--- config.mk ---
export PLATFORM = asap7
export DESIGN_NAME = multicycle_controller
export DESIGN_NICKNAME = d
export VERILOG_FILES = /design/src/rtl/multicycle_controller_pkg.sv /design/src/rtl/multicycle_controller_alu_decoder.sv /design/src/rtl/multicycle_controller.sv
export SDC_FILE = /design/constraint.sdc
export NUM_CORES = 1
export LEC_CHECK = 0
export ABC_AREA = 1
export BUFFER_PORTS_ARGS = -buffer_cell BUFx2_ASAP7_75t_R
export CAP_MARGIN = 10
export CORE_MARGIN = 1
export CORE_UTILIZATION = 50
export CORNER = TC
export CTS_CLUSTER_SIZE = 14
export DETAILED_ROUTE_END_ITERATION = 12
export PLACE_DENSITY = 0.75
export SETUP_SLACK_MARGIN = 15.0
export SLEW_MARGIN = 20
export SYNTH_ARGS = -nofsm -noshare
export SYNTH_HDL_FRONTEND = slang
export SYNTH_HIERARCHICAL = 1
export SYNTH_MINIMUM_KEEP_SIZE = 0
export SYNTH_SLANG_ARGS = --single-unit
--- constraint.sdc ---
# times in ps, capacitances in fF
create_clock -name clk -period 880 [get_ports clk]
set_input_delay 176 -clock clk [delete_from_list [all_inputs] [get_ports clk]]
set_output_delay 176 -clock clk [all_outputs]
set_load 5 [all_outputs]
--- src/rtl/multicycle_controller_pkg.sv ---
// Shared opcodes, select codes and state/class encodings for the multi-cycle RV32I controller.
package multicycle_controller_pkg;

  localparam logic [6:0] OP_LOAD   = 7'b0000011;
  localparam logic [6:0] OP_STORE  = 7'b0100011;
  localparam logic [6:0] OP_R      = 7'b0110011;
  localparam logic [6:0] OP_IMM    = 7'b0010011;
  localparam logic [6:0] OP_JAL    = 7'b1101111;
  localparam logic [6:0] OP_JALR   = 7'b1100111;
  localparam logic [6:0] OP_LUI    = 7'b0110111;
  localparam logic [6:0] OP_BRANCH = 7'b1100011;

  localparam logic [2:0] ALU_ADD  = 3'b000;
  localparam logic [2:0] ALU_SUB  = 3'b001;
  localparam logic [2:0] ALU_AND  = 3'b010;
  localparam logic [2:0] ALU_OR   = 3'b011;
  localparam logic [2:0] ALU_XOR  = 3'b100;
  localparam logic [2:0] ALU_SLT  = 3'b101;
  localparam logic [2:0] ALU_SLTU = 3'b110;

  localparam logic [2:0] IMM_I = 3'b000;
  localparam logic [2:0] IMM_S = 3'b001;
  localparam logic [2:0] IMM_B = 3'b010;
  localparam logic [2:0] IMM_J = 3'b011;
  localparam logic [2:0] IMM_U = 3'b100;

  localparam logic [1:0] SRCA_PC    = 2'b00;
  localparam logic [1:0] SRCA_OLDPC = 2'b01;
  localparam logic [1:0] SRCA_A     = 2'b10;

  localparam logic [1:0] SRCB_REG  = 2'b00;
  localparam logic [1:0] SRCB_IMM  = 2'b01;
  localparam logic [1:0] SRCB_FOUR = 2'b10;

  localparam logic [1:0] RES_ALUOUT = 2'b00;
  localparam logic [1:0] RES_MDR    = 2'b01;
  localparam logic [1:0] RES_ALUY   = 2'b10;
  localparam logic [1:0] RES_IMMEXT = 2'b11;

  typedef enum logic [3:0] {
    S_FETCH, S_DECODE, S_MEM_ADR, S_MEM_READ, S_MEM_WB, S_MEM_WRITE,
    S_EXEC_R, S_EXEC_I, S_ALU_WB, S_BRANCH, S_JAL, S_EXEC_JALR, S_JALR,
    S_LUI, S_HALT
  } state_e;

  typedef enum logic [3:0] {
    CLS_LOAD, CLS_STORE, CLS_R, CLS_I, CLS_BRANCH, CLS_JAL, CLS_JALR,
    CLS_LUI, CLS_NONE
  } op_class_e;

  function automatic op_class_e op_class(input logic [6:0] op);
    case (op)
      OP_LOAD:   return CLS_LOAD;
      OP_STORE:  return CLS_STORE;
      OP_R:      return CLS_R;
      OP_IMM:    return CLS_I;
      OP_BRANCH: return CLS_BRANCH;
      OP_JAL:    return CLS_JAL;
      OP_JALR:   return CLS_JALR;
      OP_LUI:    return CLS_LUI;
      default:   return CLS_NONE;
    endcase
  endfunction

  function automatic logic [2:0] imm_sel(input logic [6:0] op);
    case (op)
      OP_STORE:  return IMM_S;
      OP_BRANCH: return IMM_B;
      OP_JAL:    return IMM_J;
      OP_LUI:    return IMM_U;
      default:   return IMM_I;
    endcase
  endfunction

endpackage

--- src/rtl/multicycle_controller_alu_decoder.sv ---
// ALU operation decode from instruction class and funct fields; also flags unsupported funct3 codes.
module alu_decoder
  import multicycle_controller_pkg::*;
(
  input  logic [3:0] op_class_i,
  input  logic [2:0] funct3_i,
  input  logic       funct7b5_i,
  output logic [2:0] alu_control_o,
  output logic       legal_o
);

  op_class_e cls;
  assign cls = op_class_e'(op_class_i);

  always_comb begin
    alu_control_o = ALU_ADD;
    legal_o       = 1'b1;
    case (cls)
      CLS_R, CLS_I: begin
        case (funct3_i)
          3'b000:  alu_control_o = (cls == CLS_R && funct7b5_i) ? ALU_SUB : ALU_ADD;
          3'b111:  alu_control_o = ALU_AND;
          3'b110:  alu_control_o = ALU_OR;
          3'b100:  alu_control_o = ALU_XOR;
          3'b010:  alu_control_o = ALU_SLT;
          3'b011:  alu_control_o = ALU_SLTU;
          default: legal_o = 1'b0;
        endcase
      end
      CLS_BRANCH: begin
        case (funct3_i)
          3'b000, 3'b001: alu_control_o = ALU_SUB;
          3'b100, 3'b101: alu_control_o = ALU_SLT;
          3'b110, 3'b111: alu_control_o = ALU_SLTU;
          default:        legal_o = 1'b0;
        endcase
      end
      CLS_NONE: legal_o = 1'b0;
      default:  ;
    endcase
  end

endmodule

--- src/rtl/multicycle_controller.sv ---
// Multi-cycle RV32I control FSM (Moore outputs, pc_write gated by zero in BRANCH).
// Optional ILLEGAL_TRAP_EN: illegal instructions halt the FSM with a sticky illegal flag.
module multicycle_controller
  import multicycle_controller_pkg::*;
#(
  parameter int unsigned MEM_WAIT = 0
) (
  input  logic       clk,
  input  logic       rst,
  input  logic [6:0] opcode,
  input  logic [2:0] funct3,
  input  logic       funct7b5,
  input  logic       zero,
  output logic       pc_write,
  output logic       adr_src,
  output logic       mem_write,
  output logic       ir_write,
  output logic       reg_write,
  output logic [1:0] result_src,
  output logic [1:0] alu_src_a,
  output logic [1:0] alu_src_b,
  output logic [2:0] alu_control,
  output logic [2:0] imm_slc,
  output logic       illegal
);

  localparam logic [3:0] WAIT_LAST = 4'(MEM_WAIT);

  state_e     state_q, state_d;
  logic [3:0] cnt_q, cnt_d;
  op_class_e  cls;
  logic [2:0] dec_alu;
  logic       dec_legal;
  logic       pc_write_c, mem_write_c, ir_write_c, reg_write_c;

  assign cls     = op_class(opcode);
  assign imm_slc = imm_sel(opcode);

  alu_decoder u_alu_dec (
    .op_class_i    (cls),
    .funct3_i      (funct3),
    .funct7b5_i    (funct7b5),
    .alu_control_o (dec_alu),
    .legal_o       (dec_legal)
  );

`ifdef ILLEGAL_TRAP_EN
  logic illegal_q, illegal_d;
`endif

  always_ff @(posedge clk or posedge rst) begin
    if (rst) begin
      state_q <= S_FETCH;
      cnt_q   <= '0;
    end else begin
      state_q <= state_d;
      cnt_q   <= cnt_d;
    end
  end

`ifdef ILLEGAL_TRAP_EN
  always_ff @(posedge clk or posedge rst) begin
    if (rst) illegal_q <= 1'b0;
    else     illegal_q <= illegal_d;
  end
  assign illegal = illegal_q;
`else
  assign illegal = 1'b0;
`endif

  always_comb begin
    state_d     = state_q;
    cnt_d       = cnt_q;
`ifdef ILLEGAL_TRAP_EN
    illegal_d   = illegal_q;
`endif
    pc_write_c  = 1'b0;
    mem_write_c = 1'b0;
    ir_write_c  = 1'b0;
    reg_write_c = 1'b0;
    adr_src     = 1'b0;
    result_src  = RES_ALUOUT;
    alu_src_a   = SRCA_PC;
    alu_src_b   = SRCB_REG;
    alu_control = ALU_ADD;
    case (state_q)
      S_FETCH: begin
        alu_src_a  = SRCA_PC;
        alu_src_b  = SRCB_FOUR;
        result_src = RES_ALUY;
        if (cnt_q == WAIT_LAST) begin
          ir_write_c = 1'b1;
          pc_write_c = 1'b1;
          cnt_d      = '0;
          state_d    = S_DECODE;
        end else begin
          cnt_d = cnt_q + 4'd1;
        end
      end
      S_DECODE: begin
        alu_src_a = SRCA_OLDPC;
        alu_src_b = SRCB_IMM;
        if (!dec_legal) begin
`ifdef ILLEGAL_TRAP_EN
          state_d   = S_HALT;
          illegal_d = 1'b1;
`else
          state_d   = S_FETCH;
`endif
        end else begin
          case (cls)
            CLS_LOAD, CLS_STORE: state_d = S_MEM_ADR;
            CLS_R:               state_d = S_EXEC_R;
            CLS_I:               state_d = S_EXEC_I;
            CLS_JAL:             state_d = S_JAL;
            CLS_JALR:            state_d = S_EXEC_JALR;
            CLS_LUI:             state_d = S_LUI;
            CLS_BRANCH:          state_d = S_BRANCH;
            default:             state_d = S_FETCH;
          endcase
        end
      end
      S_MEM_ADR: begin
        alu_src_a = SRCA_A;
        alu_src_b = SRCB_IMM;
        state_d   = (cls == CLS_STORE) ? S_MEM_WRITE : S_MEM_READ;
      end
      S_MEM_READ: begin
        adr_src    = 1'b1;
        result_src = RES_ALUOUT;
        if (cnt_q == WAIT_LAST) begin
          cnt_d   = '0;
          state_d = S_MEM_WB;
        end else begin
          cnt_d = cnt_q + 4'd1;
        end
      end
      S_MEM_WB: begin
        result_src  = RES_MDR;
        reg_write_c = 1'b1;
        state_d     = S_FETCH;
      end
      S_MEM_WRITE: begin
        adr_src     = 1'b1;
        mem_write_c = 1'b1;
        state_d     = S_FETCH;
      end
      S_EXEC_R: begin
        alu_src_a   = SRCA_A;
        alu_src_b   = SRCB_REG;
        alu_control = dec_alu;
        state_d     = S_ALU_WB;
      end
      S_EXEC_I: begin
        alu_src_a   = SRCA_A;
        alu_src_b   = SRCB_IMM;
        alu_control = dec_alu;
        state_d     = S_ALU_WB;
      end
      S_ALU_WB: begin
        result_src  = RES_ALUOUT;
        reg_write_c = 1'b1;
        state_d     = S_FETCH;
      end
      S_BRANCH: begin
        alu_src_a   = SRCA_A;
        alu_src_b   = SRCB_REG;
        result_src  = RES_ALUOUT;
        alu_control = dec_alu;
        // bne, blt, bltu take on !zero (funct3[0]^funct3[2] set); beq, bge, bgeu on zero
        pc_write_c  = zero ^ (funct3[0] ^ funct3[2]);
        state_d     = S_FETCH;
      end
      S_JAL, S_JALR: begin
        alu_src_a  = SRCA_OLDPC;
        alu_src_b  = SRCB_FOUR;
        result_src = RES_ALUOUT;
        pc_write_c = 1'b1;
        state_d    = S_ALU_WB;
      end
      S_EXEC_JALR: begin
        alu_src_a = SRCA_A;
        alu_src_b = SRCB_IMM;
        state_d   = S_JALR;
      end
      S_LUI: begin
        result_src  = RES_IMMEXT;
        reg_write_c = 1'b1;
        state_d     = S_FETCH;
      end
      S_HALT:  state_d = S_HALT;
      default: state_d = S_FETCH;
    endcase
  end

  assign pc_write  = pc_write_c  & ~rst;
  assign mem_write = mem_write_c & ~rst;
  assign ir_write  = ir_write_c  & ~rst;
  assign reg_write = reg_write_c & ~rst;

endmodule
==> results of run 1 <==
-- where the power goes --
part / internal [W] / total (W) / switching (W)
sequential: 0.00000740 / 0.00000909 / 0.00000169
combinational: 0.0000114 / 0.0000310 / 0.0000196
clock: 0.00000348 / 0.00000686 / 0.00000338
total: 0.0000223 / 0.0000470 / 0.0000247
-- worst max-delay path, cell delays in order --
cell and delay [ps]:
BUFx2 23, INVx3 15, NOR2x2 13, NAND2x2 17, AOI21x1 22, NOR2x2 24
INVx1 27, INVx2 16, NOR2x2 17, NAND3x1 23, OAI21x1 15, INVx1 12
NOR2x1 11, BUFx2 29
-- cells in the mapped netlist (2+ instances only) --
cell type	n	area, um^2
AND2x2	10	0.875
AND2x4	2	0.292
AND3x1	6	0.525
AND3x2	2	0.204
AND4x1	2	0.204
AO21x1	7	0.612
AOI21x1	9	1.05
DFFASRHQNx1	8	3.03
INVx1	22	0.962
INVx2	8	0.467
INVx3	2	0.146
NAND2x1	20	1.75
NAND2x2	10	1.46
NAND3x1	7	1.12
NOR2x1	13	1.14
NOR2x2	11	1.60
OAI21x1	10	1.17
OR3x1	3	0.262
XNOR2x2	2	0.321
XOR2x2	5	0.802
-- layout by cell type, fill, tap and decap left out, types with 2 or more instances in the layout --
cell	netlist	final
AND2x2	10	10
AND2x4	2	2
AND3x1	6	6
AND3x2	2	2
AND4x1	2	2
AO21x1	7	7
AOI21x1	9	9
BUFx2	1	33
DFFASRHQNx1	8	8
INVx1	22	22
INVx2	8	8
INVx3	2	2
NAND2x1	20	20
NAND2x2	10	10
NAND3x1	7	7
NOR2x1	13	13
NOR2x2	11	11
OAI21x1	10	10
OR3x1	3	3
TIEHIx1	1	8
XNOR2x2	2	2
XOR2x2	5	5
-- sequential cells by signal (all words and copies together) (netlist names) --
signal   cells
cnt_q        4
state_q      4
-- logic make-up after synthesis --
kind of cell / Yosys count / synth area share (%)
other: 2 / 0.461
AND/OR/NAND/NOR: 87 / 50.3
buffers and inverters: 35 / 9.92
AO/OA/AOI/OAI: 30 / 17.4
XOR/XNOR: 7 / 5.92
flip-flops: 8 / 16.0
-- cell type report --
cell class              count  area (um^2)  area share (%)
clock buffers               3        0.219           0.962
inverters                  33         1.66            7.31
multi-input cells         124         14.0            61.4
flip-flops and latches      8         3.03            13.3
well taps                  44         1.28            5.64
tie cells                   9        0.394            1.73
repair buffers             30         2.19            9.62
-- worst paths after layout --
path	cells past startpoint	slack, ps	to
worst min register to register	1	77	cnt_q[3]
worst max-delay path	14	260	alu_control[2]
max in group asynchronous	2	702	state_q[3]
worst min-delay path	1	77	cnt_q[3]
min in group asynchronous	2	156	cnt_q[3]
worst max register to register	6	626	cnt_q[3]
-- routing by layer --
metal  vias up  global-route usage (%)
M1         593                       -
M2         703                    12.4
M3          56                    14.2
M4          13                    2.17
M5           0                    2.21
M6           0                       0
M7           -                       0
-- metrics by stage --
stage               utilization [%]  hold slack [ps]  power [W]
global route                   62.8             77.5  0.0000488
finish                         62.8             77.1  0.0000470
CTS                            62.8             76.7  0.0000474
detailed placement             62.1             77.2  0.0000404
floorplan                         -             73.1  0.0000332
global placement               62.1             75.4  0.0000401
==> run metrics, run 1 <==
share of layout cells above drive strength 1 42.5%; status complete, no violations; GR Util All Layers 6.42%; min-delay src cnt_q[3]; Rel. slew slack 72.4%; crit path max fanout 5; register bit total from synthesis 8; WP data required 704 ps; maxcap violations 0; placed cell count 248; design area 22.7 um^2; via count 1365; IO Count 32; drt first-iter violations 8; vias per inst 5.44; CTS Hold Bufs 0; r2r startpoint state_q[0]; Syn Std Cell Area 19.0 um^2; total gr overflow 0; Core Area 36.2 um^2; PwrDens 2060 mW/mm^2; post-synthesis sequential area ratio 16.0%; synth unique cells 30; HP Class flop to flop; WL M4 27 um; Peak VDD IR 700 uV; H-Tree Depth 1; Final WS setup 260 ps; post-CTS setup buffers 0; largest net degree at the start of global routing 13; DRT Pass-1 Iters 2; Critical path origin opcode[2]; leakage power 20.3 nW; CP endpoint kind primary output; wire length on M2 111 um; Peak Freq 1.61 GHz; num rows 22; # setup viols final 0; Inserted Diodes 0; # DRC 0; Synth Instances 169; Mean Syn Cell Area 0.112 um^2; RSZ-0062 raised after global routing false; CTS Buf Count 3; WL final 325 um; Root Buffer BUFx2; Final period util 70.5%; fill cell count 210; PostCTS Resize Cnt 0; worst slew pin tran 88.3 ps; GP Congestion 0.482; Final Skew 2.46 ps; wire per inst 1.29 um; number of routed nets with antenna violations 0; clock-pin slew on the worst setup and hold paths 15 ps; vias in the first global route 1405; DP Area 22.5 um^2; M3 WL post-DR 173 um; Starting Density 52.3%; pre-CTS WS 258 ps; Worst-Skew Late Latency 37 ps; Die Wd 8.16 um; Area Growth Syn to Fin 19.9%; global-route wire length before repair 569 um; die area 66.6 um^2; Slew Limit Fails 0; ys flop type DFFASRHQNx1; top layer in use M5; port bufs 30; final std cells w/o fill 251; Nets 223; placed wire-length estimate 296 um; Period minus WS final 620 ps; final hold viol count 0; FFs w/ async S/R, synth 100%; Crit Path Class input port to primary output; Synthesis Warnings 33; die height 8.16 um; CTS tree done; Setup TNS 0 ps; Critical Path AT 444 ps; CP Launch Type input port; clock sinks 8; Max clock buf depth 2
Power figures use the tool's default switching activity.
==> inputs of run 2 (changes only) <==
--- a/config.mk
+++ b/config.mk
@@ -13,7 +13,7 @@
 export CORNER = TC
 export CTS_CLUSTER_SIZE = 14
 export DETAILED_ROUTE_END_ITERATION = 12
-export PLACE_DENSITY = 0.75
+export PLACE_DENSITY = 0.78
 export SETUP_SLACK_MARGIN = 15.0
 export SLEW_MARGIN = 20
 export SYNTH_ARGS = -nofsm -noshare
==> constraint.sdc (replaced) <==
# times in ps, capacitances in fF
create_clock -name clk -period 550 [get_ports clk]
set_input_delay 110 -clock clk [delete_from_list [all_inputs] [get_ports clk]]
set_output_delay 110 -clock clk [all_outputs]
set_load 5 [all_outputs]
==> run 2 against run 1 <==
Against the previous run: die area did not move; critical path type unchanged; cell area did not move; largest power group unchanged; register-to-register slack got worse by 330 ps; hold slack got worse by 0.53 ps; combinational power rose by 60%; routed wire length fell by 3.4%; count of clock-buffer cells in the layout did not move; utilization did not move; sequential share of layout area did not move; setup slack got worse by 200 ps.
==> run metrics, run 2 (synthesized netlist as in run 1, its figures left out) <==
GP Congestion 0.492 (+2.0%); DRT Pass-1 Iters 2 (unchanged); Top Registers cnt_q x4, state_q x4; worst reg2reg path depth 6 (unchanged); drt first-iter violations 11 (+3); PostCTS Resize Cnt 0 (unchanged); final hold viol count 0 (unchanged); Critical Path AT 376 ps (-68 ps); # setup viols final 0 (unchanged); Root Buffer BUFx2; Hold Crit Depth 1 (unchanged); port bufs 30 (unchanged); total gr overflow 0 (unchanged); crit path max fanout 5 (unchanged); CTS Hold Bufs 0 (unchanged); Int Power 0.0000356 W (+60%); Final period util 88.4%; CP endpoint kind primary output; IO Count 32 (unchanged); die height 8.16 um (unchanged); fill cell count 215 (+2.4%); Max clock buf depth 2 (unchanged); HP Class flop to flop; share of layout cells above drive strength 1 42.5% (unchanged); number of routed nets with antenna violations 0 (unchanged); Inserted Diodes 0 (unchanged); Core Area 36.2 um^2 (unchanged); num rows 22 (unchanged); leakage power 20.3 nW (unchanged); Setup TNS 0 ps (unchanged); GR Util All Layers 6.33% (-0.087 points); via count 1371 (+0.44%); Peak VDD IR 1240 uV (+77%); DP Area 22.5 um^2 (unchanged); vias per inst 5.46 (+0.44%); final std cells w/o fill 251 (unchanged); most common cell after layout, fill and taps aside BUFx2; global-route wire length before repair 557 um (-2.1%); WL M4 22 um (-19%); wire length on M2 114 um (+2.7%); CTS tree done; RSZ-0062 raised after global routing false; design area 22.7 um^2 (unchanged); most frequent cells in the layout BUFx2 (33), INVx1 (22), NAND2x1 (20); # DRC 0 (unchanged); Slew Limit Fails 0 (unchanged); status complete, no violations; Period minus WS final 486 ps; hold_ws 76.6 ps (-0.530 ps); Starting Density 52.3% (unchanged); M3 WL post-DR 162 um (-6.4%); Crit Path Class input port to primary output; clock sinks 8 (unchanged); WP data required 440 ps (-264 ps); die area 66.6 um^2 (unchanged); wire per inst 1.25 um (-3.4%); largest net degree at the start of global routing 13 (unchanged); worst slew pin tran 90.2 ps (+1.89 ps); vias in the first global route 1429 (+1.7%); Reg power frac 19.3% (about the same); combinational share of power 66.1% (about the same); CTS Buf Count 3 (unchanged); Die Wd 8.16 um (unchanged); clock-pin slew on the worst setup and hold paths 15 ps (about the same); Worst-Skew Late Latency 37 ps (about the same); Net Switching 0.0000396 W (+60%); Nets 223 (unchanged); Rel. slew slack 71.8% (-0.59 points); CP Launch Type input port; Clock power frac 14.6% (about the same); placed cell count 248 (unchanged); PwrDens 3310 mW/mm^2 (+60%); Peak Freq 2.06 GHz; WL final 314 um (-3.4%); Final Skew 2.25 ps (-0.210 ps); switch share 52.7% (+0.089 points); H-Tree Depth 1 (unchanged); Area Growth Syn to Fin 19.9% (unchanged); placed wire-length estimate 285 um (-3.7%); post-CTS setup buffers 0 (unchanged); maxcap violations 0 (unchanged)
run 2: power by group through the flow:
stage           logic, W  registers, W  clock network (W)
6_report       0.0000497     0.0000145          0.0000110
4_1_cts        0.0000502     0.0000146          0.0000112
2_1_floorplan  0.0000386     0.0000144                  0
5_1_grt        0.0000517     0.0000147          0.0000119
3_5_place_dp   0.0000501     0.0000148                  0
3_3_place_gp   0.0000492     0.0000147                  0
run 2: worst max-delay path, stage by stage:
cell and delay, ps:
BUFx2 21, INVx4 13, NOR2x2 15, NAND2x2 18, AOI21x1 23, NOR2x2 24, INVx1 27, INVx2 16
NOR2x2 16, NAND3x1 23, OAI21x1 15, INVx1 12, NOR2x1 11, BUFx2 29
run 2: worst paths after layout:
path	slack, ps	end	start
worst max-delay path	64	alu_control[2]	opcode[4]
worst min-delay path	77	cnt_q[3]	cnt_q[3]
worst max register to register	295	cnt_q[3]	state_q[0]
worst min register to register	77	cnt_q[3]	cnt_q[3]
max in group asynchronous	438	state_q[3]	rst
min in group asynchronous	90	cnt_q[3]	rst
run 2: through the flow:
step	util (%)	total power [W]	setup slack [ps]
final	62.8	0.0000752	63.9
after global routing	62.8	0.0000784	47.8
after CTS	62.8	0.0000759	62.1
after detailed placement	62.1	0.0000649	62.0
after global placement	62.1	0.0000639	67.0
after floorplan	-	0.0000530	115
run 2: layer usage:
layer / vias up / global-route usage [%] / share of wire (%)
M2: 719 / 12.3 / 36
M4: 14 / 1.86 / 7.0
M6: 0 / 0 / 0
M7: - / 0 / 0
M3: 45 / 13.7 / 52
M5: 0 / 2.92 / 4.8
M1: 593 / - / -
run 2: cell type report:
class                   count  area (um^2)  area share [%]
tie cells                   9        0.394            1.73
repair buffers             30         2.19            9.62
clock buffers               3        0.219           0.962
flip-flops and latches      8         3.03            13.3
inverters                  33         1.66            7.31
well taps                  44         1.28            5.64
multi-input cells         124         14.0            61.4
==> inputs of run 3 (changes only) <==
--- a/config.mk
+++ b/config.mk
@@ -13,7 +13,7 @@
 export CORNER = TC
 export CTS_CLUSTER_SIZE = 14
 export DETAILED_ROUTE_END_ITERATION = 12
-export PLACE_DENSITY = 0.78
+export PLACE_DENSITY = 0.75
 export SETUP_SLACK_MARGIN = 15.0
 export SLEW_MARGIN = 20
 export SYNTH_ARGS = -nofsm -noshare
==> constraint.sdc (replaced) <==
# times in ps, capacitances in fF
create_clock -name clk -period 500 [get_ports clk]
set_input_delay 100 -clock clk [delete_from_list [all_inputs] [get_ports clk]]
set_output_delay 100 -clock clk [all_outputs]
set_load 5 [all_outputs]
==> run 3 against run 2 <==
Against the previous run: sequential share of layout area did not move; hold slack gained 1.4 ps; global-route usage down 0.15 points; setup slack got worse by 33 ps; cell count unchanged; largest cell class unchanged; flip-flop and latch count unchanged; count of clock-buffer cells in the layout is the same.
==> run metrics, run 3 (synthesized netlist as in run 1, its figures left out) <==
placed wire-length estimate 291 um (+1.9%); Period minus WS final 469 ps; port bufs 30 (unchanged); Clock power frac 14.7% (about the same); Final period util 93.8%; reg2reg setup slack 246 ps (-49 ps); CP dominant cell by count NOR2x2; H-Tree Depth 1 (unchanged); Area Growth Syn to Fin 19.9% (unchanged); GRT busiest layer M3; PostCTS Resize Cnt 0 (unchanged); Slowest cell on crit path BUFx2; post-CTS setup buffers 0 (unchanged); worst reg2reg path depth 6 (unchanged); Reg power frac 19.3% (about the same); # DRC 0 (unchanged); Rel. slew slack 71.9% (+0.080 points); Peak Freq 2.13 GHz; via count 1350 (-1.5%); drt first-iter violations 20 (+9); combinational share of power 66.0% (about the same); num rows 22 (unchanged); die height 8.16 um (unchanged); Critical Path AT 369 ps (-7 ps); Die Wd 8.16 um (unchanged); DRT Pass-1 Iters 2 (unchanged); leakage power 20.3 nW (unchanged); Critical path origin opcode[4]; largest net degree at the start of global routing 13 (unchanged); M3 usage 13.9% (+0.24 points); M4 global-route usage 2.04% (+0.19 points); Root Buffer BUFx2; Inserted Diodes 0 (unchanged); Slew Limit Fails 0 (unchanged); Final Skew 2.48 ps (+0.236 ps); PwrDens 3630 mW/mm^2 (+9.9%); vias per inst 5.38 (-1.5%); RSZ-0062 raised after global routing false; worst slew pin tran 90.0 ps (-0.256 ps); GR Util All Layers 6.18% (-0.15 points); HP Class flop to flop; clock sinks 8 (unchanged); placed cell count 248 (unchanged); vias in the first global route 1394 (-2.4%); crit path max fanout 5 (unchanged); delay of the slowest critical-path stage 29 ps (about the same); CP Launch Type input port; grt M2 use 11.9% (-0.40 points); Nets 223 (unchanged); most common cell after layout, fill and taps aside BUFx2; WP data required 400 ps (-40 ps); total gr overflow 0 (unchanged); CP endpoint kind primary output; FF-to-FF End cnt_q[3]; Net Switching 0.0000435 W (+9.7%); global-route wire length before repair 551 um (-1.1%); Top Registers cnt_q x4, state_q x4; IO Count 32 (unchanged); Core Area 36.2 um^2 (unchanged); r2r startpoint state_q[0]; final std cells w/o fill 251 (unchanged); Starting Density 52.3% (unchanged); wire per inst 1.26 um (+0.96%); GP Congestion 0.482 (-2.0%); CP Capture Point alu_control[2]; die area 66.6 um^2 (unchanged); maxcap violations 0 (unchanged); most frequent cells in the layout BUFx2 (33), INVx1 (22), NAND2x1 (20); clock-pin slew on the worst setup and hold paths 16 ps (about the same); share of layout cells above drive strength 1 42.5% (unchanged); CP Cell Sequence BUFx2, INVx4, NOR2x2, NAND2x2, AOI21x1, NOR2x2, INVx1, INVx2, NOR2x2, NAND3x1, OAI21x1, INVx1, NOR2x1, BUFx2; number of routed nets with antenna violations 0 (unchanged); WL final 317 um (+0.96%); CTS Buf Count 3 (unchanged); Int Power 0.0000392 W (+10%); CTS tree done; Setup TNS 0 ps (unchanged); Peak VDD IR 1330 uV (+7.6%); final hold viol count 0 (unchanged); # setup viols final 0 (unchanged); Worst-Skew Late Latency 37 ps (about the same); Crit Path Class input port to primary output; CTS Hold Bufs 0 (unchanged); switch share 52.6% (-0.065 points); Max clock buf depth 2 (unchanged); status complete, no violations
[run 3: cell counts in the layout (fill, tap and decap cells not counted)]
Identical to the previous run, type by type.
[run 3: worst min-delay path by stage]
stage / slack, ps / start / to / cells past startpoint
floorplan: 73 / cnt_q[3] / cnt_q[3] / 1
global placement: 75 / cnt_q[3] / cnt_q[3] / 1
detailed placement: 77 / cnt_q[3] / cnt_q[3] / 1
CTS: 76 / cnt_q[3] / cnt_q[3] / 1
global route: 78 / cnt_q[3] / cnt_q[3] / 1
finish: 78 / cnt_q[3] / cnt_q[3] / 1
[run 3: through the flow]
stage	hold slack [ps]	setup WS (ps)	instance area [um^2]	total power, W	util (%)
floorplan	73.1	85.4	19.3	0.0000583	-
global placement	75.5	37.4	22.5	0.0000705	62.1
detailed placement	76.9	29.9	22.5	0.0000712	62.1
CTS	76.4	29.8	22.7	0.0000833	62.8
global route	77.7	17.6	22.7	0.0000858	62.8
finish	78.0	31.2	22.7	0.0000827	62.8
[run 3: metal layers]
metal | vias up | part of all wire (%) | wire length [um]
M1 | 593 | - | -
M2 | 699 | 36 | 113
M3 | 47 | 53 | 168
M4 | 11 | 7.6 | 24
M5 | 0 | 3.2 | 10
M6 | 0 | 0 | 0
M7 | - | 0 | 0
[run 3: worst max-delay path: cells and delay by family]
kind / cells / cell delay [ps]
AOI/OAI and AO/OA: 2 / 38
buffers and inverters: 6 / 119
and+or+nand+nor: 6 / 109
[run 3: power groups by stage]
| stage | Combinational (W) | Sequential, W | Clock (W) |
|---|---|---|---|
| 2_1_floorplan | 0.0000425 | 0.0000159 | 0 |
| 3_3_place_gp | 0.0000543 | 0.0000162 | 0 |
| 3_5_place_dp | 0.0000549 | 0.0000163 | 0 |
| 4_1_cts | 0.0000550 | 0.0000160 | 0.0000124 |
| 5_1_grt | 0.0000570 | 0.0000161 | 0.0000127 |
| 6_report | 0.0000546 | 0.0000160 | 0.0000121 |
[run 3: area by class of cell]
class,count,area (um^2)
inverters,33,1.66
repair buffers,30,2.19
flip-flops and latches,8,3.03
tie cells,9,0.394
clock buffers,3,0.219
well taps,44,1.28
multi-input cells,124,14.0
fillers,217,13.5
